--- src/rtl/mips32_loader_pkg.sv ---
// Shared definitions for the mips32 program loader: header field layout,
// region encodings and loader FSM states.
package mips32_loader_pkg;

  localparam int unsigned LAST_BIT   = 31;
  localparam int unsigned REGION_BIT = 30;
  localparam int unsigned LEN_LSB    = 16;
  localparam int unsigned LEN_W      = 10;

  localparam logic REG_CODE = 1'b0;
  localparam logic REG_DATA = 1'b1;

  typedef enum logic [2:0] {
    StIdle,
    StHdr,
    StData,
    StFlush,
    StRun
  } loader_state_e;

endpackage

--- src/rtl/mips32_prog_loader.sv ---
// Streaming boot loader: parses segment headers from a valid/ready word stream,
// writes payload into code/data memory and holds the core until the last segment lands.
module mips32_prog_loader
  import mips32_loader_pkg::*;
#(
  parameter int unsigned AW = 10,
  parameter int unsigned DW = 32
) (
  input  logic          clk,
  input  logic          rst_n,
  input  logic          s_valid,
  output logic          s_ready,
  input  logic [DW-1:0] s_data,
  input  logic          load_req,
  output logic          mem_we,
  output logic          mem_sel,
  output logic [AW-1:0] mem_addr,
  output logic [DW-1:0] mem_wdata,
  output logic          cpu_run,
  output logic          busy,
  output logic          err,
  output logic [DW-1:0] chk
);

  loader_state_e state_q, state_d;

  logic             region_q, region_d;
  logic             last_q, last_d;
  logic [AW-1:0]    base_q, base_d;
  logic [LEN_W-1:0] len_q, len_d;
  logic [LEN_W-1:0] cnt_q, cnt_d;
  logic             mem_we_d, mem_sel_d;
  logic [AW-1:0]    mem_addr_d;
  logic [DW-1:0]    mem_wdata_d;
  logic             err_d;
  logic [DW-1:0]    chk_d;

  logic             xfer;
  logic [LEN_W-1:0] hdr_len;

  assign s_ready = (state_q == StHdr) || (state_q == StData);
  assign busy    = s_ready || (state_q == StFlush);
  assign cpu_run = (state_q == StRun);
  assign xfer    = s_valid && s_ready;
  assign hdr_len = s_data[LEN_LSB +: LEN_W];

  always_comb begin
    state_d     = state_q;
    region_d    = region_q;
    last_d      = last_q;
    base_d      = base_q;
    len_d       = len_q;
    cnt_d       = cnt_q;
    mem_we_d    = 1'b0;
    mem_sel_d   = mem_sel;
    mem_addr_d  = mem_addr;
    mem_wdata_d = mem_wdata;
    err_d       = err;
    chk_d       = chk;

    unique case (state_q)
      StIdle: state_d = StHdr;
      StHdr: begin
        if (xfer) begin
          if (hdr_len == '0) begin
            // Empty segment is skipped; the stream continues with the next header.
            err_d = 1'b1;
          end else begin
            region_d = s_data[REGION_BIT];
            last_d   = s_data[LAST_BIT];
            base_d   = s_data[AW-1:0];
            len_d    = hdr_len;
            cnt_d    = '0;
            state_d  = StData;
          end
        end
      end
      StData: begin
        if (xfer) begin
          mem_we_d    = 1'b1;
          mem_sel_d   = region_q;
          mem_addr_d  = base_q + AW'(cnt_q);
          mem_wdata_d = s_data;
          chk_d       = chk ^ s_data;
          cnt_d       = cnt_q + LEN_W'(1);
          if (cnt_q == len_q - LEN_W'(1)) begin
            state_d = last_q ? StFlush : StHdr;
          end
        end
      end
      StFlush: state_d = StRun;
      StRun: begin
        if (load_req) begin
          state_d = StHdr;
          chk_d   = '0;
          err_d   = 1'b0;
        end
      end
      default: state_d = StIdle;
    endcase
  end

  always_ff @(posedge clk or negedge rst_n) begin
    if (!rst_n) begin
      state_q   <= StIdle;
      region_q  <= REG_CODE;
      last_q    <= 1'b0;
      base_q    <= '0;
      len_q     <= '0;
      cnt_q     <= '0;
      mem_we    <= 1'b0;
      mem_sel   <= REG_CODE;
      mem_addr  <= '0;
      mem_wdata <= '0;
      err       <= 1'b0;
      chk       <= '0;
    end else begin
      state_q   <= state_d;
      region_q  <= region_d;
      last_q    <= last_d;
      base_q    <= base_d;
      len_q     <= len_d;
      cnt_q     <= cnt_d;
      mem_we    <= mem_we_d;
      mem_sel   <= mem_sel_d;
      mem_addr  <= mem_addr_d;
      mem_wdata <= mem_wdata_d;
      err       <= err_d;
      chk       <= chk_d;
    end
  end

endmodule

--- config.mk ---
export PLATFORM = asap7
export DESIGN_NAME = mips32_prog_loader
export DESIGN_NICKNAME = d
export VERILOG_FILES = /design/src/rtl/mips32_loader_pkg.sv /design/src/rtl/mips32_prog_loader.sv
export SDC_FILE = /design/constraint.sdc
export NUM_CORES = 1
export LEC_CHECK = 0
export BUFFER_PORTS_ARGS = -buffer_cell BUFx2_ASAP7_75t_R
export CAP_MARGIN = 10
export CELL_PAD_IN_SITES_DETAIL_PLACEMENT = 0
export CELL_PAD_IN_SITES_GLOBAL_PLACEMENT = 1
export CORE_UTILIZATION = 42
export CORNER = BC
export CTS_BUF_LIST = BUFx8_ASAP7_75t_R
export DETAILED_ROUTE_END_ITERATION = 6
export PLACE_DENSITY = 0.9
export SLEW_MARGIN = 5
export SYNTH_ARGS = -nofsm -noshare
export SYNTH_HDL_FRONTEND = slang
export SYNTH_SLANG_ARGS = --single-unit
--- constraint.sdc ---
# times in ps, capacitances in fF
create_clock -name clk -period 250 [get_ports clk]
set_input_delay 25 -clock clk [delete_from_list [all_inputs] [get_ports clk]]
set_output_delay 25 -clock clk [all_outputs]
set_load 10 [all_outputs]
--- asap7_excerpts/config.mk ---
# From asap7/config.mk (excerpt)
# A value set with ?= is a default, which the design's own settings replace.
export DONT_USE_CELLS          = *x1p*_ASAP7* *xp*_ASAP7*
export DONT_USE_CELLS          += SDF* ICG*
export MIN_ROUTING_LAYER       ?= M2
export MIN_CLK_ROUTING_LAYER   ?= M4
export MAX_ROUTING_LAYER       ?= M7
--- asap7_excerpts/tech.lef ---
# From asap7/lef/asap7_tech_1x_201209.lef (excerpt)
LAYER M1
  TYPE ROUTING ;
  DIRECTION VERTICAL ;
  PITCH 0.036 ;
  WIDTH 0.018 ;
END M1
LAYER M2
  TYPE ROUTING ;
  DIRECTION HORIZONTAL ;
  WIDTH 0.018 ;
  PITCH 0.045 0.036 ;
END M2
LAYER M3
  TYPE ROUTING ;
  DIRECTION VERTICAL ;
  PITCH 0.036 ;
  WIDTH 0.018 ;
END M3
LAYER M4
  TYPE ROUTING ;
  DIRECTION HORIZONTAL ;
  PITCH 0.048 ;
  WIDTH 0.024 ;
END M4
LAYER M5
  TYPE ROUTING ;
  DIRECTION VERTICAL ;
  PITCH 0.048 ;
  WIDTH 0.024 ;
END M5
LAYER M6
  TYPE ROUTING ;
  DIRECTION HORIZONTAL ;
  PITCH 0.064 ;
  WIDTH 0.032 ;
END M6
LAYER M7
  TYPE ROUTING ;
  DIRECTION VERTICAL ;
  PITCH 0.064 ;
  WIDTH 0.032 ;
  TYPE ROUTING ;
  DIRECTION VERTICAL ;
END M7
# From asap7/lef/asap7sc7p5t_28_R_1x_220121a.lef (excerpt)
SITE asap7sc7p5t
  CLASS CORE ;
  SIZE 0.054 BY 0.270 ;
END asap7sc7p5t
--- asap7_excerpts/setRC.tcl ---
# From asap7/setRC.tcl (excerpt)
# kohm/um and fF/um, for estimates until the routed wires are extracted.
set_layer_rc -layer M2 -resistance 4.62311E-02 -capacitance 1.84542E-01
set_layer_rc -layer M3 -resistance 3.63251E-02 -capacitance 1.53955E-01
set_layer_rc -layer M4 -resistance 2.03083E-02 -capacitance 1.89434E-01
set_layer_rc -layer M5 -resistance 1.93005E-02 -capacitance 1.71593E-01
set_layer_rc -layer M6 -resistance 1.18619E-02 -capacitance 1.76146E-01
set_layer_rc -layer M7 -resistance 1.25311E-02 -capacitance 1.47030E-01
set_wire_rc -signal -resistance 3.23151E-02 -capacitance 1.73323E-01
set_wire_rc -clock -resistance 5.13971E-02 -capacitance 1.44549E-01
--- asap7_excerpts/cells.lib ---
/* An excerpt, not the whole library; the values are those that the flow read. It holds, for a
   selection of cell families, the type with the most total area after synthesis (run 1). Some cells
   of the worst setup path after layout (run 1) are included. Some of that path's arcs have their
   delay table, in full. All files have the units and conditions of the first. Other cells,
   attributes and tables are omitted. */
/* asap7/lib/NLDM/asap7sc7p5t_AO_RVT_FF_nldm_211120.lib.gz */
library (asap7sc7p5t_AO_RVT_FF_nldm_211120) {
  delay_model : table_lookup;
  capacitive_load_unit (1,ff);
  leakage_power_unit : "1pW";
  time_unit : "1ps";
  voltage_unit : "1V";
  input_threshold_pct_fall : 50;
  input_threshold_pct_rise : 50;
  nom_temperature : 0;
  nom_voltage : 0.77;
  output_threshold_pct_fall : 50;
  output_threshold_pct_rise : 50;
  slew_lower_threshold_pct_fall : 10;
  slew_lower_threshold_pct_rise : 10;
  slew_upper_threshold_pct_fall : 90;
  slew_upper_threshold_pct_rise : 90;
  operating_conditions (PVT_0P77V_0C) {
    process : 1;
    temperature : 0;
    voltage : 0.77;
  }
  cell (AO21x1_ASAP7_75t_R) {
    area : 0.08748;
    leakage_power () {
      value : 82.0151;
    }
    pin (Y) {
      direction : output;
      function : "(A1 * A2) + (B)";
    }
    pin (A1) {
      direction : input;
      capacitance : 0.620008;
    }
    pin (A2) {
      direction : input;
      capacitance : 0.634173;
    }
    pin (B) {
      direction : input;
      capacitance : 0.634463;
    }
  }
}
/* asap7/lib/NLDM/asap7sc7p5t_INVBUF_RVT_FF_nldm_220122.lib.gz */
library (asap7sc7p5t_INVBUF_RVT_FF_nldm_211120) {
  lu_table_template (delay_template_7x7_x1) {
    variable_1 : input_net_transition;
    variable_2 : total_output_net_capacitance;
  }
  cell (INVx1_ASAP7_75t_R) {
    area : 0.04374;
    leakage_power () {
      value : 32.6162;
    }
    pin (Y) {
      direction : output;
      function : "!A";
      timing () {
        related_pin : "A";
        timing_sense : negative_unate;
        timing_type : combinational;
        cell_rise (delay_template_7x7_x1) {
          index_1 ("5, 10, 20, 40, 80, 160, 320");
          index_2 ("0.72, 1.44, 2.88, 5.76, 11.52, 23.04, 46.08");
          values ( \
            "5.14806, 7.10554, 10.9386, 18.4988, 33.611, 63.8098, 124.057", \
            "6.61307, 8.77241, 12.5882, 20.1878, 35.2695, 65.3812, 125.717", \
            "8.68634, 11.5546, 16.0743, 23.6779, 38.7117, 68.7532, 129.057", \
            "11.5826, 15.3862, 21.4407, 30.6086, 45.8807, 76.0423, 136.01", \
            "15.5679, 20.7902, 28.861, 41.2033, 59.6935, 89.9615, 149.886", \
            "21.3729, 28.3053, 39.0587, 55.8996, 80.5968, 117.616, 178.899", \
            "30.1036, 39.2435, 53.6985, 75.924, 109.691, 159.007, 233.942" \
          );
        }
      }
    }
    pin (A) {
      direction : input;
      capacitance : 0.683716;
    }
  }
}
/* asap7/lib/NLDM/asap7sc7p5t_SIMPLE_RVT_FF_nldm_211120.lib.gz */
library (asap7sc7p5t_SIMPLE_RVT_FF_nldm_250407) {
  lu_table_template (delay_template_7x7) {
    variable_1 : input_net_transition;
    variable_2 : total_output_net_capacitance;
  }
  cell (AND3x1_ASAP7_75t_R) {
    area : 0.08748;
    cell_leakage_power : 64.4823;
    leakage_power () {
      value : 64.4823;
    }
    pin (Y) {
      direction : output;
      function : "(A * B * C)";
    }
    pin (A) {
      direction : input;
      capacitance : 0.653322;
    }
    pin (B) {
      direction : input;
      capacitance : 0.612447;
    }
    pin (C) {
      direction : input;
      capacitance : 0.645417;
    }
  }
  cell (OR2x2_ASAP7_75t_R) {
    area : 0.08748;
    pin (Y) {
      direction : output;
      function : "(A) + (B)";
      timing () {
        related_pin : "A";
        timing_sense : positive_unate;
        timing_type : combinational;
        cell_rise (delay_template_7x7) {
          index_1 ("5, 10, 20, 40, 80, 160, 320");
          index_2 ("1.44, 2.88, 5.76, 11.52, 23.04, 46.08, 92.16");
          values ( \
            "14.2837, 16.639, 20.7911, 28.583, 43.8749, 74.3142, 135.1", \
            "15.8444, 18.1936, 22.3534, 30.1464, 45.4442, 75.8885, 136.702", \
            "18.7859, 21.135, 25.2838, 33.0865, 48.3815, 78.8298, 139.64", \
            "23.0483, 25.4439, 29.649, 37.4877, 52.8024, 83.2469, 144.054", \
            "28.7377, 31.2608, 35.5156, 43.3421, 58.6588, 89.1381, 149.949", \
            "36.1603, 38.9041, 43.3287, 51.2177, 66.4324, 96.8967, 157.765", \
            "45.8217, 48.9425, 53.7418, 61.7519, 76.9515, 107.409, 168.211" \
          );
        }
      }
    }
    pin (A) {
      direction : input;
      capacitance : 0.574119;
    }
    pin (B) {
      direction : input;
      capacitance : 0.572042;
    }
  }
  cell (XNOR2x2_ASAP7_75t_R) {
    area : 0.16038;
    cell_leakage_power : 154.365;
    leakage_power () {
      value : 154.365;
    }
    pin (Y) {
      direction : output;
      function : "(A * B) + (!A * !B)";
    }
    pin (A) {
      direction : input;
      capacitance : 1.08224;
    }
    pin (B) {
      direction : input;
      capacitance : 1.01434;
    }
  }
}
/* asap7/lib/NLDM/asap7sc7p5t_SEQ_RVT_FF_nldm_220123.lib */
library (asap7sc7p5t_SEQ_RVT_FF_nldm_220123) {
  lu_table_template (delay_template_7x7) {
    variable_1 : input_net_transition;
    variable_2 : total_output_net_capacitance;
  }
  cell (DFFASRHQNx1_ASAP7_75t_R) {
    area : 0.37908;
    leakage_power () {
      value : 190.671;
    }
    pin (QN) {
      direction : output;
      function : "IQN";
      timing () {
        related_pin : "CLK";
        timing_sense : non_unate;
        timing_type : rising_edge;
        cell_fall (delay_template_7x7) {
          index_1 ("5, 10, 20, 40, 80, 160, 320");
          index_2 ("0.72, 1.44, 2.88, 5.76, 11.52, 23.04, 46.08");
          values ( \
            "36.5224, 40.4407, 46.7566, 56.3899, 71.9257, 99.6584, 153.253", \
            "38.0546, 41.9779, 48.2945, 57.9249, 73.4601, 101.169, 154.744", \
            "40.8568, 44.7739, 51.0991, 60.73, 76.2625, 103.966, 157.508", \
            "45.0069, 48.9207, 55.2367, 64.8754, 80.4174, 108.155, 161.747", \
            "50.5199, 54.4289, 60.7485, 70.3828, 85.9414, 113.695, 167.257", \
            "57.7569, 61.6462, 67.9493, 77.5765, 93.1119, 120.851, 174.49", \
            "66.8251, 70.6945, 76.9778, 86.5942, 102.135, 129.85, 183.41" \
          );
        }
      }
    }
    pin (CLK) {
      direction : input;
      capacitance : 0.503152;
    }
    pin (D) {
      direction : input;
      capacitance : 0.623429;
    }
    pin (RESETN) {
      direction : input;
      capacitance : 0.802909;
    }
    pin (SETN) {
      direction : input;
      capacitance : 1.16446;
    }
    ff (IQN,IQNN) {
      clear : "!SETN";
      clocked_on : "CLK";
      next_state : "!D";
      preset : "!RESETN";
    }
  }
}
== The excerpt's cells in the synthesized netlist (run 1) ==
Cells by type
  DFFASRHQNx1: number 112, area of all instances 42.457 sq um
  XNOR2x2: number 50, area of all instances 8.019 sq um
  AO21x1: number 81, area of all instances 7.086 sq um
  INVx1: number 93, area of all instances 4.068 sq um
  AND3x1: number 41, area of all instances 3.587 sq um
  OR2x2: number 3, area of all instances 0.262 sq um
  other types (31): number 203, area of all instances 20.718 sq um
  all cells: number 583, area of all instances 86.197 sq um

== Slew, load and delay along the final worst setup path (run 1) ==
Extracted parasitics: loads include the wires, and delays are computed at the effective capacitance, not at the whole load.
Launch
  kind: reg-to-reg
  clock arrival at the launching flip-flop: 44.3 ps
Arcs
  DFFASRHQNx1: timing arc CLK to QN, transitions rise to fall, wire delay to the input 0.0 ps, input transition 15.5 ps, fanout 2, output load 2.16 fF, cell delay 46.6 ps
  INVx2: timing arc A to Y, transitions fall to rise, wire delay to the input 0.1 ps, input transition 23.5 ps, fanout 3, output load 3.65 fF, cell delay 13.0 ps
  FAx1: timing arc A to CON, transitions rise to fall, wire delay to the input 0.4 ps, input transition 16.9 ps, fanout 2, output load 2.12 fF, cell delay 19.5 ps
  INVx1: timing arc A to Y, transitions fall to rise, wire delay to the input 0.2 ps, input transition 29.9 ps, fanout 1, output load 2.09 fF, cell delay 15.8 ps
  FAx1: timing arc A to CON, transitions rise to fall, wire delay to the input 0.1 ps, input transition 20.0 ps, fanout 2, output load 2.00 fF, cell delay 19.7 ps
  MAJx2: timing arc A to Y, transitions fall to fall, wire delay to the input 0.2 ps, input transition 31.1 ps, fanout 2, output load 1.89 fF, cell delay 26.8 ps
  OA221x2: timing arc B1 to Y, transitions fall to fall, wire delay to the input 0.2 ps, input transition 10.8 ps, fanout 2, output load 1.94 fF, cell delay 24.7 ps
  AOI211x1: timing arc B to Y, transitions fall to rise, wire delay to the input 0.2 ps, input transition 12.0 ps, fanout 1, output load 0.59 fF, cell delay 10.4 ps
  OR2x2: timing arc A to Y, transitions rise to rise, wire delay to the input 0.0 ps, input transition 14.6 ps, fanout 1, output load 1.10 fF, cell delay 16.6 ps
  XNOR2x2: timing arc A to Y, transitions rise to rise, wire delay to the input 0.0 ps, input transition 6.9 ps, fanout 1, output load 0.67 fF, cell delay 20.0 ps
  OA21x2: timing arc A2 to Y, transitions rise to rise, wire delay to the input 0.0 ps, input transition 6.6 ps, fanout 1, output load 0.67 fF, cell delay 14.3 ps
At the end point
  data arrival time: 273.3 ps
  data required time: 279.2 ps
  slack: 5.9 ps

==> impl_summary.log, run 1 <==
INFO  metric die-area = 266.5 µm²
INFO  metric clockRootBuffer = BUFx8
INFO  metric gr-total-overflow = 0
INFO  metric critical_path.endpoint = mem_addr[9]$_DFFE_PN0P_
INFO  metric post-place-ws = 5.595 ps
INFO  metric critical_path_depth = 10
INFO  metric critPathBufInv = 2
INFO  metric synth-seq-cells = 112
INFO  metric critPathArrivalTime = 273 ps
INFO  metric grtUsageTotal = 0.07878
INFO  metric ant_diodes = 0
INFO  metric worstMarginPinSlew = 101.1 ps
INFO  metric p_leak = 53.11 nW
INFO  metric cp_slowest_stage_delay = 47 ps
INFO  metric worst-path-max-fanout = 3
INFO  metric rr_startpoint = cnt_q[1]$_DFFE_PN0P_
INFO  metric r2r.worst_path.cells = 10
INFO  metric cts_tree = done
INFO  metric worstPathRequired = 279 ps
INFO  metric vdd_drop_max = 9.360 mV
INFO  metric post_route_cells_drive_above_1_share = 0.3825
INFO  metric route.detailed.vias_per_inst = 6.262
INFO  metric multi_input_comb_area = 36.36 µm²
INFO  metric floorplan.io_pins = 116
INFO  metric floorplan.initialDensity = 0.4307
INFO  metric grt_first_pass_wirelength = 2701 µm
INFO  metric headroom_to_the_max_slew_limit = 0.6839
INFO  metric synth_area_per_cell = 0.1479 µm²
INFO  metric post-dp-hpwl = 1225 µm
INFO  metric coreArea = 200.2 µm²
INFO  metric min_path_type = input pin to flop
INFO  metric timing.fmax = 4097 MHz
INFO  metric cpMaxStageDelayCell = DFFASRHQNx1
INFO  metric io_buffer_count = 115
INFO  metric area_growth_syn_to_layout = 22.63%
INFO  metric cts.sinks = 112
INFO  metric critical_path.startpoint_type = flop
INFO  metric critical-path-top-cell-by-count = FAx1
INFO  metric vias = 5874
INFO  metric share_of_flip_flops_with_an_asynchronous_set_or_reset_after_synthesis = 1.000
INFO  metric antenna_violating_nets_post_route = 0
INFO  metric flip_flop_cell_with_the_highest_count_after_synthesis = DFFASRHQNx1
INFO  metric cts_htree_levels = 3
INFO  metric num-nets-final = 867
INFO  metric slew_violations = 0
INFO  metric r2r_slack = 6 ps
INFO  metric ys_types = 37
INFO  metric finalPower = 4.770 mW
INFO  metric clock_latency = 45 ps
INFO  metric finalSetupViolCount = 0
INFO  metric unrepaired_setup_endpoints_after_global_routing = no
INFO  metric endpoint_kind = flop
INFO  metric postSynthCellCount = 583
INFO  metric drt_drc_violations_left = 0
INFO  metric crit_family = adder cells
INFO  metric grt_pass1_vias = 5442
INFO  metric routedWlPerCell = 1.797 µm
INFO  metric placed_cell_area = 101.4 µm²
INFO  metric nFillCells = 1062
INFO  metric rows = 52
INFO  metric die_y = 16.33 µm
INFO  metric cts_made_buffers = 9
INFO  metric dr.first_iter.drc_count = 120
INFO  metric worstSetupStartpoint = cnt_q[1]$_DFFE_PN0P_
INFO  metric layout_commonest_cell = BUFx2
INFO  metric path_class = flop to flop
INFO  metric timing.final.ws_setup = 5.921 ps
INFO  metric gp_routability_congestion = 0.5533
INFO  metric fin_area = 105.7 µm²
INFO  metric layout_worst_path_cycle_share = 0.9763
INFO  metric final-hold-violation-count = 0
INFO  metric seq_area_frac_synth = 0.4926
INFO  metric drt_pre_antenna_iters = 4
INFO  metric dieWidth = 16.33 µm
INFO  metric cts.clk_slew.worst_paths = 19 ps
INFO  metric worstReg2RegEnd = mem_addr[9]$_DFFE_PN0P_
INFO  metric synth.cell_area = 86.20 µm²
INFO  metric combined_flip_flop_and_latch_cell_area = 42.46 µm²
INFO  metric p_per_area = 45130 nW/µm²
INFO  metric finClkSkew = 4.896 ps
INFO  metric critical_path.cell_chain = INVx2 > FAx1 > INVx1 > FAx1 > MAJx2 > OA221x2 > AOI211x1 > OR2x2 > XNOR2x2 > OA21x2
INFO  metric synth-warning-count = 1
INFO  metric most-common-layout-cells = 139 x BUFx2, 112 x DFFASRHQNx1, 112 x TIEHIx1
INFO  metric layout_min_cycle_time = 244.1 ps
INFO  metric ctsLongestPathBuffers = 2
INFO  metric run_status = complete, no violations
INFO  metric grt_start_max_net_pins = 45
INFO  metric max-cap-violations = 0
INFO  metric totalWireLength = 1686 µm
INFO  metric sum_of_negative_setup_slack = 0 ps
-- layer usage --
metal | up-vias | routed length [µm] | track usage
M1 | 2219 | - | -
M2 | 3245 | 662 | 0.1889
M3 | 333 | 779 | 0.1458
M4 | 77 | 172 | 0.02801
M5 | 0 | 71 | 0.02662
M6 | 0 | 0 | 0
M7 | - | 0 | 0
-- power breakdown --
group          switching, mW  internal [mW]
combinational           1.66           1.28
clock                  0.231          0.193
sequential             0.273           1.14
total                   2.16           2.61
-- worst reg2reg max path, delay by kind of cell (launching register included) --
kind,cells,stage delay (ps)
AO/OA/AOI/OAI,3,50
adder cells (fa/ha/maj),3,67
XOR/XNOR,1,20
flip-flops,1,47
AND/OR/NAND/NOR,1,17
buffers and inverters,2,29
-- stage by stage --
step	util	instances	hold slack [ps]
2_1_floorplan	-	694	8.097
3_5_place_dp	0.5066	894	40.72
3_3_place_gp	0.5066	894	41.09
6_report	0.5281	938	1.515
4_1_cts	0.5263	934	3.217
5_1_grt	0.5281	938	1.599
-- synth_stat cells (2+ instances only) --
| library cell | count | area (µm²) |
|---|---|---|
| DFFASRHQNx1 | 112 | 42.46 |
| INVx1 | 93 | 4.068 |
| AO21x1 | 81 | 7.086 |
| XNOR2x2 | 50 | 8.019 |
| AND3x1 | 41 | 3.587 |
| AND2x2 | 36 | 3.149 |
| NOR2x1 | 31 | 2.712 |
| BUFx2 | 28 | 2.041 |
| OA21x2 | 25 | 2.552 |
| NAND2x1 | 13 | 1.137 |
| OAI21x1 | 8 | 0.9331 |
| MAJx2 | 6 | 0.7873 |
| OR3x1 | 6 | 0.5249 |
| XOR2x2 | 6 | 0.9623 |
| AND4x1 | 4 | 0.4082 |
| AOI211x1 | 4 | 0.6998 |
| BUFx3 | 4 | 0.3499 |
| BUFx4f | 4 | 0.4666 |
| AO32x1 | 3 | 0.3499 |
| OR2x2 | 3 | 0.2624 |
| OR4x1 | 3 | 0.3062 |
| BUFx6f | 2 | 0.2916 |
| FAx1 | 2 | 0.4082 |
| INVx2 | 2 | 0.1166 |
| OA211x2 | 2 | 0.2333 |
| OA221x2 | 2 | 0.4666 |
| OA22x2 | 2 | 0.2916 |
-- worst min-delay path by stage --
stage | from | end | slack (ps) | cells after the start
floorplan | rst_n | base_q[0]$_DFFE_PN0P_ | 8 | 0
global placement | s_data[30] | region_q$_DFFE_PN0P_ | 41 | 2
detailed placement | rst_n | chk[29]$_DFFE_PN0P_ | 41 | 1
CTS | s_data[11] | mem_wdata[11]$_DFFE_PN0P_ | 3 | 3
global route | s_data[15] | mem_wdata[15]$_DFFE_PN0P_ | 2 | 3
finish | s_data[15] | mem_wdata[15]$_DFFE_PN0P_ | 2 | 3
-- state kept, by name (all words and copies together), names as in the netlist, 3 cells and up --
name / count
mem_addr: 10
len_q: 10
chk: 32
base_q: 10
cnt_q: 10
mem_wdata: 32
state_q: 3
-- cell type report --
| cell class | count | share of cell area |
|---|---|---|
| flip-flops and latches | 112 | 0.4017 |
| multi-input cells | 337 | 0.3440 |
| repair buffers | 162 | 0.1188 |
| tie cells | 112 | 0.04634 |
| inverters | 95 | 0.03986 |
| well taps | 104 | 0.02869 |
| clock buffers | 10 | 0.01655 |
| clock inverters | 6 | 0.004138 |
-- logic make-up (layout without fill, tap and decap cells) --
group,Yosys count,count (layout),share of synthesized area
xor gates and xnor gates,56,56,0.1042
other,1,112,0.0005074
DFF,112,112,0.4926
and+or+nand+nor,142,142,0.1492
buffers and inverters,133,273,0.08508
adders and majority gates,8,8,0.01387
AOI/OAI and AO/OA,131,131,0.1546
-- timing repair --
item,4_1_cts,5_1_grt
setup endpoints to repair,0,1
hold buffers,24,0
setup buffers,0,4
resized for setup,0,1
endpoints found under the hold margin,46,0
Note: power is estimated with default switching activity, not from simulation.
==> inputs of run 2 (changes only) <==
- ABC_AREA: default -> 1
==> run 2 against run 1 <==
Net effect:
- final cell count up 9.2%
- synthesized cell count up 15%
- clock skew down 1.7 ps
- final area up 4.7%
- setup slack better by 6.1 ps
- first-iteration DRC count up 26%
- critical path depth up 1
- combinational power down 6.8%
- sequential share of layout area down 1.8 points
- area after synthesis up 7.0%
- utilization down 1.3 points
- sequential power down 9.9%
==> impl_summary.log, run 2 <==
INFO  metric yosys.area.top_type = DFFASRHQNx1 (unchanged)
INFO  metric synth-seq-cells = 112 (unchanged)
INFO  metric io_buffer_count = 115 (unchanged)
INFO  metric sum_of_negative_setup_slack = 0 ps (unchanged)
INFO  metric min_path_type = input pin to flop (unchanged)
INFO  metric top_cells_by_area_in_the_synthesized_netlist = DFFASRHQNx1 46%, AO21x1 8.4%, INVx1 6.4%, AND3x1 6.4%, NAND3x1 4.0% (was DFFASRHQNx1 49%, XNOR2x2 9.3%, AO21x1 8.2%, INVx1 4.7%, AND3x1 4.2%)
INFO  metric layout_commonest_cell = INVx1 (was BUFx2)
INFO  metric antenna_violating_nets_post_route = 0 (unchanged)
INFO  metric grtUsageTotal = 0.08074 (was 0.07878)
INFO  metric drt_drc_violations_left = 0 (unchanged)
INFO  metric wl_m3 = 895 µm (was 779 µm)
INFO  metric max-cap-violations = 0 (unchanged)
INFO  metric floorplan.io_pins = 116 (unchanged)
INFO  metric timing.final.ws_setup = 12.03 ps (was 5.921 ps)
INFO  metric area_growth_syn_to_layout = 20.01% (was 22.63%)
INFO  metric synth_top_cell_area_share = 0.4602 (was 0.4926)
INFO  metric power.share.clock = 0.092 (was 0.089)
INFO  metric grt_first_pass_wirelength = 2973 µm (was 2701 µm)
INFO  metric timing.fmax = 4202 MHz (was 4097 MHz)
INFO  metric slew_violations = 0 (unchanged)
INFO  metric most_frequently_used_cell_type_in_the_post_synthesis_netlist = INVx1 (was DFFASRHQNx1)
INFO  metric most-common-layout-cells = 136 x INVx1, 125 x BUFx2, 112 x DFFASRHQNx1, 112 x TIEHIx1, 89 x AO21x1 (was 139 x BUFx2, 112 x DFFASRHQNx1, 112 x TIEHIx1)
INFO  metric vdd_drop_max = 7.890 mV (was 9.360 mV)
INFO  metric run_status = complete, no violations (unchanged)
INFO  metric seq_power_share = 0.289 (was 0.296)
INFO  metric layout_worst_path_cycle_share = 0.9519 (was 0.9763)
INFO  metric ctsLongestPathBuffers = 2 (unchanged)
INFO  metric rows = 54 (was 52)
INFO  metric die-area = 282.9 µm² (was 266.5 µm²)
INFO  metric floorplan.initialDensity = 0.4292 (was 0.4307)
INFO  metric route.detailed.vias_per_inst = 6.302 (was 6.262)
INFO  metric layout_min_cycle_time = 238.0 ps (was 244.1 ps)
INFO  metric power_switching_share = 0.4962 (was 0.4526)
INFO  metric clock_latency = 43 ps (was 45 ps)
INFO  metric grt_start_max_net_pins = 47 (was 45)
INFO  metric cts.clk_slew.worst_paths = 17 ps (was 19 ps)
INFO  metric path_class = flop to flop (unchanged)
INFO  metric post-place-ws = 13.69 ps (was 5.595 ps)
INFO  metric dr.first_iter.drc_count = 151 (was 120)
INFO  metric synth-warning-count = 1 (unchanged)
INFO  metric reg_top3 = chk: 32 flops, mem_wdata: 32 flops (unchanged)
INFO  metric wire_length_on_m2 = 700 µm (was 662 µm)
INFO  metric clockRootBuffer = BUFx8 (unchanged)
INFO  metric p_per_area = 39840 nW/µm² (was 45130 nW/µm²)
INFO  metric cellInternalPower = 2.222 mW (was 2.611 mW)
INFO  metric finalSetupViolCount = 0 (unchanged)
INFO  metric headroom_to_the_max_slew_limit = 0.6362 (was 0.6839)
INFO  metric cts_htree_levels = 3 (unchanged)
INFO  metric share_of_flip_flops_with_an_asynchronous_set_or_reset_after_synthesis = 1.000 (unchanged)
INFO  metric synth_area_per_cell = 0.1371 µm² (was 0.1479 µm²)
INFO  metric post-dp-hpwl = 1425 µm (was 1225 µm)
INFO  metric gr-total-overflow = 0 (unchanged)
INFO  metric unrepaired_setup_endpoints_after_global_routing = no (unchanged)
INFO  metric final-hold-violation-count = 0 (unchanged)
INFO  metric cts_made_buffers = 9 (unchanged)
INFO  metric flip_flop_cell_with_the_highest_count_after_synthesis = DFFASRHQNx1 (unchanged)
INFO  metric grt_pass1_vias = 6092 (was 5442)
INFO  metric post_route_cells_drive_above_1_share = 0.2707 (was 0.3825)
INFO  metric routedWlPerCell = 1.809 µm (was 1.797 µm)
INFO  metric worstPathRequired = 278 ps (was 279 ps)
INFO  metric cts_tree = done (unchanged)
INFO  metric endpoint_kind = flop (unchanged)
INFO  metric worst-path-max-fanout = 3 (unchanged)
INFO  metric vias = 6453 (was 5874)
INFO  metric finClkSkew = 3.232 ps (was 4.896 ps)
INFO  metric critPathArrivalTime = 266 ps (was 273 ps)
INFO  metric ys_types = 34 (was 37)
INFO  metric totalWireLength = 1852 µm (was 1686 µm)
INFO  metric dr_wl_m4 = 191 µm (was 172 µm)
INFO  metric coreArea = 214.9 µm² (was 200.2 µm²)
INFO  metric postSynthCellCount = 673 (was 583)
INFO  metric critical_path.startpoint_type = flop (unchanged)
INFO  metric drt_pre_antenna_iters = 3 (was 4)
INFO  metric worstMarginPinSlew = 116.4 ps (was 101.1 ps)
INFO  metric seq_area_frac_synth = 0.4602 (was 0.4926)
INFO  metric pwr-share-comb = 0.619 (was 0.615)
INFO  metric synth.cell_area = 92.26 µm² (was 86.20 µm²)
INFO  metric gp_routability_congestion = 0.5622 (was 0.5533)
INFO  metric p_leak = 53.95 nW (was 53.11 nW)
INFO  metric die_y = 16.82 µm (was 16.33 µm)
INFO  metric cts.sinks = 112 (unchanged)
INFO  metric num-nets-final = 949 (was 867)
INFO  metric ys_top_cells_by_count = 135 x INVx1, 112 x DFFASRHQNx1, 89 x AO21x1 (was 112 x DFFASRHQNx1, 93 x INVx1, 81 x AO21x1)
INFO  metric dieWidth = 16.82 µm (was 16.33 µm)
INFO  metric total_switching_power = 2.189 mW (was 2.159 mW)
INFO  metric ant_diodes = 0 (unchanged)
[run 2: layer usage]
| metal | track usage | part of all wire |
|---|---|---|
| M2 | 0.1834 | 0.38 |
| M3 | 0.1585 | 0.48 |
| M4 | 0.02920 | 0.10 |
| M5 | 0.02535 | 0.035 |
| M6 | 0 | 0 |
| M7 | 0 | 0 |
[run 2: cell families after synthesis]
group,Yosys count,synth area share
compound gates,155,0.1637
flops,112,0.4602
xor+xnor,21,0.03650
fa+ha+maj,3,0.005847
simple gates,212,0.2358
buf+inv,169,0.09750
other cells,1,0.0004741
[run 2: path summary, 6_finish.rpt]
| path | from | to | slack (ps) | cells after the start |
|---|---|---|---|---|
| setup / recovery | base_q[0]$_DFFE_PN0P_ | mem_addr[9]$_DFFE_PN0P_ | 12 | 11 |
| hold / removal | s_data[0] | base_q[0]$_DFFE_PN0P_ | 2 | 2 |
| setup reg to reg | base_q[0]$_DFFE_PN0P_ | mem_addr[9]$_DFFE_PN0P_ | 12 | 11 |
| hold reg to reg | err$_DFFE_PN0P_ | err$_DFFE_PN0P_ | 41 | 1 |
| max in group asynchronous | rst_n | mem_wdata[19]$_DFFE_PN0P_ | 195 | 3 |
| min in group asynchronous | rst_n | mem_we$_DFF_PN0_ | 10 | 3 |
[run 2: repair_timing]
action | in CTS | in global routing
hold buffers | 6 | 4
endpoints found under the setup margin | 0 | 4
hold endpoints to repair | 15 | 4
gates resized for setup | 0 | 1
setup buffers | 0 | 1
[run 2: layout make-up]
cell class	instances	area, µm²
clock buffer	9	1.575
clock inverter	7	0.4811
fill	1164	104.2
inverter	139	6.153
multi-input combinational	391	40.77
sequential	112	42.46
tap	108	3.149
tie	112	4.899
timing repair buffer	146	11.24
[run 2: worst max-delay path, stage by stage (launching register included)]
cell         delay (ps)
DFFASRHQNx1          50
NOR2x1               18
FAx1                 19
INVx1                17
FAx1                 26
INVx1                 9
AO21x1               19
NAND2x1              13
AOI21x1              12
OAI21x1              11
XOR2x2               21
OAI21x1               8
[run 2: power by group through the flow]
stage / registers (mW) / clock network [mW] / logic (mW)
global placement: 1.29 / 0 / 2.72
floorplan: 1.27 / 0 / 2.32
CTS: 1.28 / 0.413 / 2.74
detailed placement: 1.29 / 0 / 2.73
global route: 1.29 / 0.429 / 2.83
finish: 1.27 / 0.408 / 2.73
[run 2: per-stage QoR]
stage          cells  utilization  instance area [µm²]  power (mW)  hold slack (ps)
6_report        1024       0.5151                110.7       4.411            1.989
3_5_place_dp     997       0.5017                107.8       4.023            29.23
4_1_cts         1019       0.5133                110.3       4.428          0.03131
3_3_place_gp     997       0.5017                107.8       4.005            29.57
2_1_floorplan    784            -                97.12       3.586            8.097
5_1_grt         1024       0.5151                110.7       4.547           0.1045
==> inputs of run 3 (changes only) <==
- CORE_UTILIZATION: 42 -> 41
- CTS_BUF_LIST: BUFx8_ASAP7_75t_R -> default
- PLACE_DENSITY: 0.9 -> 0.89
==> run 3 against run 2 <==
Net effect:
- routed wire length grew 0.22%
- combinational power about the same
- global-route usage is 0.063 points lower
- maximum frequency grew 0.51%
- sequential share of layout area down 0.56 points
- final area grew 1.5%
- clock skew grew 1.8 ps
- sequential power is essentially flat
- utilization is 0.93 points lower
- sequential cell count is the same
- count of clock-buffer cells in the layout up 3
- register-to-register slack about the same
- critical endpoint unchanged
==> impl_summary.log, run 3 (synthesized netlist as in run 2, its figures left out) <==
INFO  metric run_status = complete, no violations (unchanged)
INFO  metric worstPathRequired = 287 ps (was 278 ps)
INFO  metric cts_made_buffers = 9 (unchanged)
INFO  metric worst-path-max-fanout = 3 (unchanged)
INFO  metric worstSetupStartpoint = base_q[0]$_DFFE_PN0P_ (unchanged)
INFO  metric cts.clk_slew.worst_paths = 22 ps (was 17 ps)
INFO  metric instances_no_fill = 1053 (was 1024)
INFO  metric num-nets-final = 976 (was 949)
INFO  metric cp_slowest_stage_delay = 49 ps (was 50 ps)
INFO  metric crit_family = compound AO/OA/AOI/OAI gates (unchanged)
INFO  metric p_leak = 54.81 nW (was 53.95 nW)
INFO  metric multi_input_comb_area = 40.77 µm² (unchanged)
INFO  metric drt_pre_antenna_iters = 3 (unchanged)
INFO  metric layout_worst_path_cycle_share = 0.9471 (was 0.9519)
INFO  metric cpMaxStageDelayCell = DFFASRHQNx1 (unchanged)
INFO  metric nFillCells = 1190 (was 1164)
INFO  metric gr-total-overflow = 0 (unchanged)
INFO  metric max-cap-violations = 0 (unchanged)
INFO  metric io_buffer_count = 115 (unchanged)
INFO  metric critPathBufInv = 2 (unchanged)
INFO  metric cts.sinks = 112 (unchanged)
INFO  metric slew_violations = 0 (unchanged)
INFO  metric clock_latency = 52 ps (was 43 ps)
INFO  metric critPathArrivalTime = 274 ps (was 266 ps)
INFO  metric critical_path.startpoint_type = flop (unchanged)
INFO  metric coreArea = 222.1 µm² (was 214.9 µm²)
INFO  metric layout_min_cycle_time = 236.8 ps (was 238.0 ps)
INFO  metric route.detailed.vias_per_inst = 6.281 (was 6.302)
INFO  metric wire_length_on_m2 = 691 µm (was 700 µm)
INFO  metric dr.first_iter.drc_count = 129 (was 151)
INFO  metric dieWidth = 17 µm (was 16.82 µm)
INFO  metric cts_tree = done (unchanged)
INFO  metric dpl.cell_count = 1001 (was 997)
INFO  metric floorplan.io_pins = 116 (unchanged)
INFO  metric ant_diodes = 0 (unchanged)
INFO  metric critical_path.cell_chain = NOR2x1 > FAx1 > INVx1 > FAx1 > INVx1 > AO21x1 > NAND2x1 > AOI21x1 > OAI21x1 > XOR2x2 > OAI21x1 (unchanged)
INFO  metric path_class = flop to flop (unchanged)
INFO  metric grt_start_max_net_pins = 35 (was 47)
INFO  metric floorplan.initialDensity = 0.4154 (was 0.4292)
INFO  metric reg_top3 = chk: 32 flops, mem_wdata: 32 flops (unchanged)
INFO  metric final-hold-violation-count = 0 (unchanged)
INFO  metric grt_first_pass_wirelength = 2974 µm (was 2973 µm)
INFO  metric routedWlPerCell = 1.763 µm (was 1.809 µm)
INFO  metric clockRootBuffer = BUFx4 (was BUFx8)
INFO  metric sum_of_negative_setup_slack = 0 ps (unchanged)
INFO  metric ctsLongestPathBuffers = 2 (unchanged)
INFO  metric finish.utilization = 0.5059 (was 0.5151)
INFO  metric finalSetupViolCount = 0 (unchanged)
INFO  metric worstMarginPinSlew = 118.3 ps (was 116.4 ps)
INFO  metric grt_pass1_vias = 6175 (was 6092)
INFO  metric drt_drc_violations_left = 0 (unchanged)
INFO  metric gp_routability_congestion = 0.5677 (was 0.5622)
INFO  metric wl_m3 = 893 µm (was 895 µm)
INFO  metric vdd_drop_max = 7.713 mV (was 7.890 mV)
INFO  metric dr_wl_m4 = 210 µm (was 191 µm)
INFO  metric rows = 55 (was 54)
INFO  metric cts_htree_levels = 3 (unchanged)
INFO  metric vias = 6614 (was 6453)
INFO  metric antenna_violating_nets_post_route = 0 (unchanged)
INFO  metric die_y = 17 µm (was 16.82 µm)
INFO  metric grtUsageTotal = 0.08011 (was 0.08074)
INFO  metric finalPower = 4.363 mW (was 4.411 mW)
INFO  metric totalWireLength = 1856 µm (was 1852 µm)
INFO  metric timing.fmax = 4224 MHz (was 4202 MHz)
INFO  metric post-dp-hpwl = 1437 µm (was 1425 µm)
INFO  metric headroom_to_the_max_slew_limit = 0.6302 (was 0.6362)
INFO  metric post_route_cells_drive_above_1_share = 0.2927 (was 0.2707)
INFO  metric min_path_type = input pin to asynchronous set/reset pin (was input pin to flop)
INFO  metric unrepaired_setup_endpoints_after_global_routing = no (unchanged)
INFO  metric layout_commonest_cell = BUFx2 (was INVx1)
INFO  metric endpoint_kind = flop (unchanged)
INFO  metric finClkSkew = 4.984 ps (was 3.232 ps)
INFO  metric most-common-layout-cells = 151 x BUFx2, 135 x INVx1, 112 x DFFASRHQNx1, 112 x TIEHIx1, 89 x AO21x1 (was 136 x INVx1, 125 x BUFx2, 112 x DFFASRHQNx1, 112 x TIEHIx1, 89 x AO21x1)
INFO  metric area_growth_syn_to_layout = 21.79% (was 20.01%)
INFO  metric combined_flip_flop_and_latch_cell_area = 42.46 µm² (unchanged)
INFO  metric die-area = 289.0 µm² (was 282.9 µm²)
INFO  metric rr_startpoint = base_q[0]$_DFFE_PN0P_ (unchanged)
INFO  metric p_per_area = 38830 nW/µm² (was 39840 nW/µm²)
==> run 3: path summary, 6_finish.rpt <==
check                      slack [ps]  depth (start not counted)                      end
setup / recovery                   13                         11  mem_addr[9]$_DFFE_PN0P_
hold reg to reg                    40                          1          err$_DFFE_PN0P_
hold / removal                      3                          2  mem_addr[4]$_DFFE_PN0P_
min in group clk                    3                          3       last_q$_DFFE_PN0P_
max in group asynchronous         175                          3      chk[18]$_DFFE_PN0P_
setup reg to reg                   13                         11  mem_addr[9]$_DFFE_PN0P_
==> run 3: timing repair <==
item                                    4_1_cts  5_1_grt
endpoints found under the setup margin        0        1
setup buffers                                 0        2
gates resized for setup                       0        0
hold buffers                                 34        0
hold endpoints to repair                     97        0
==> run 3: power by group <==
group          internal [mW]  total, mW  switching, mW
clock network          0.126      0.353          0.227
logic                  0.965       2.74           1.78
registers               1.09       1.27          0.182
==> run 3: area by class of cell <==
type / count / share of cell area
Clock inverter: 4 / 0.003114
Sequential cell: 112 / 0.3778
Clock buffer: 12 / 0.01103
Multi-Input combinational cell: 391 / 0.3628
Tie cell: 112 / 0.04360
Timing Repair Buffer: 173 / 0.1185
Inverter: 139 / 0.05463
Tap cell: 110 / 0.02855
==> run 3: per-layer routing <==
metal,vias up,global-route usage,part of all wire
M1,2540,-,-
M2,3600,0.1851,0.37
M3,406,0.1584,0.48
M4,68,0.02846,0.11
M5,0,0.02194,0.033
M6,0,0,0
M7,-,0,0
==> run 3: worst reg2reg max path: cells and delay by family (launching register included) <==
| kind | cells | stage delay, ps |
|---|---|---|
| simple gates | 2 | 30 |
| xor+xnor | 1 | 21 |
| compound gates | 4 | 51 |
| flops | 1 | 49 |
| fa+ha+maj | 2 | 46 |
| buf+inv | 2 | 27 |
==> run 3: through the flow <==
stage	setup WS, ps	area, µm²	hold WS [ps]
finish	13.23	112.4	2.956
global route	0.4309	112.4	0.4348
CTS	8.514	112.2	1.710
detailed placement	13.11	108.1	39.52
global placement	15.02	108.1	39.40
floorplan	14.97	97.12	8.097
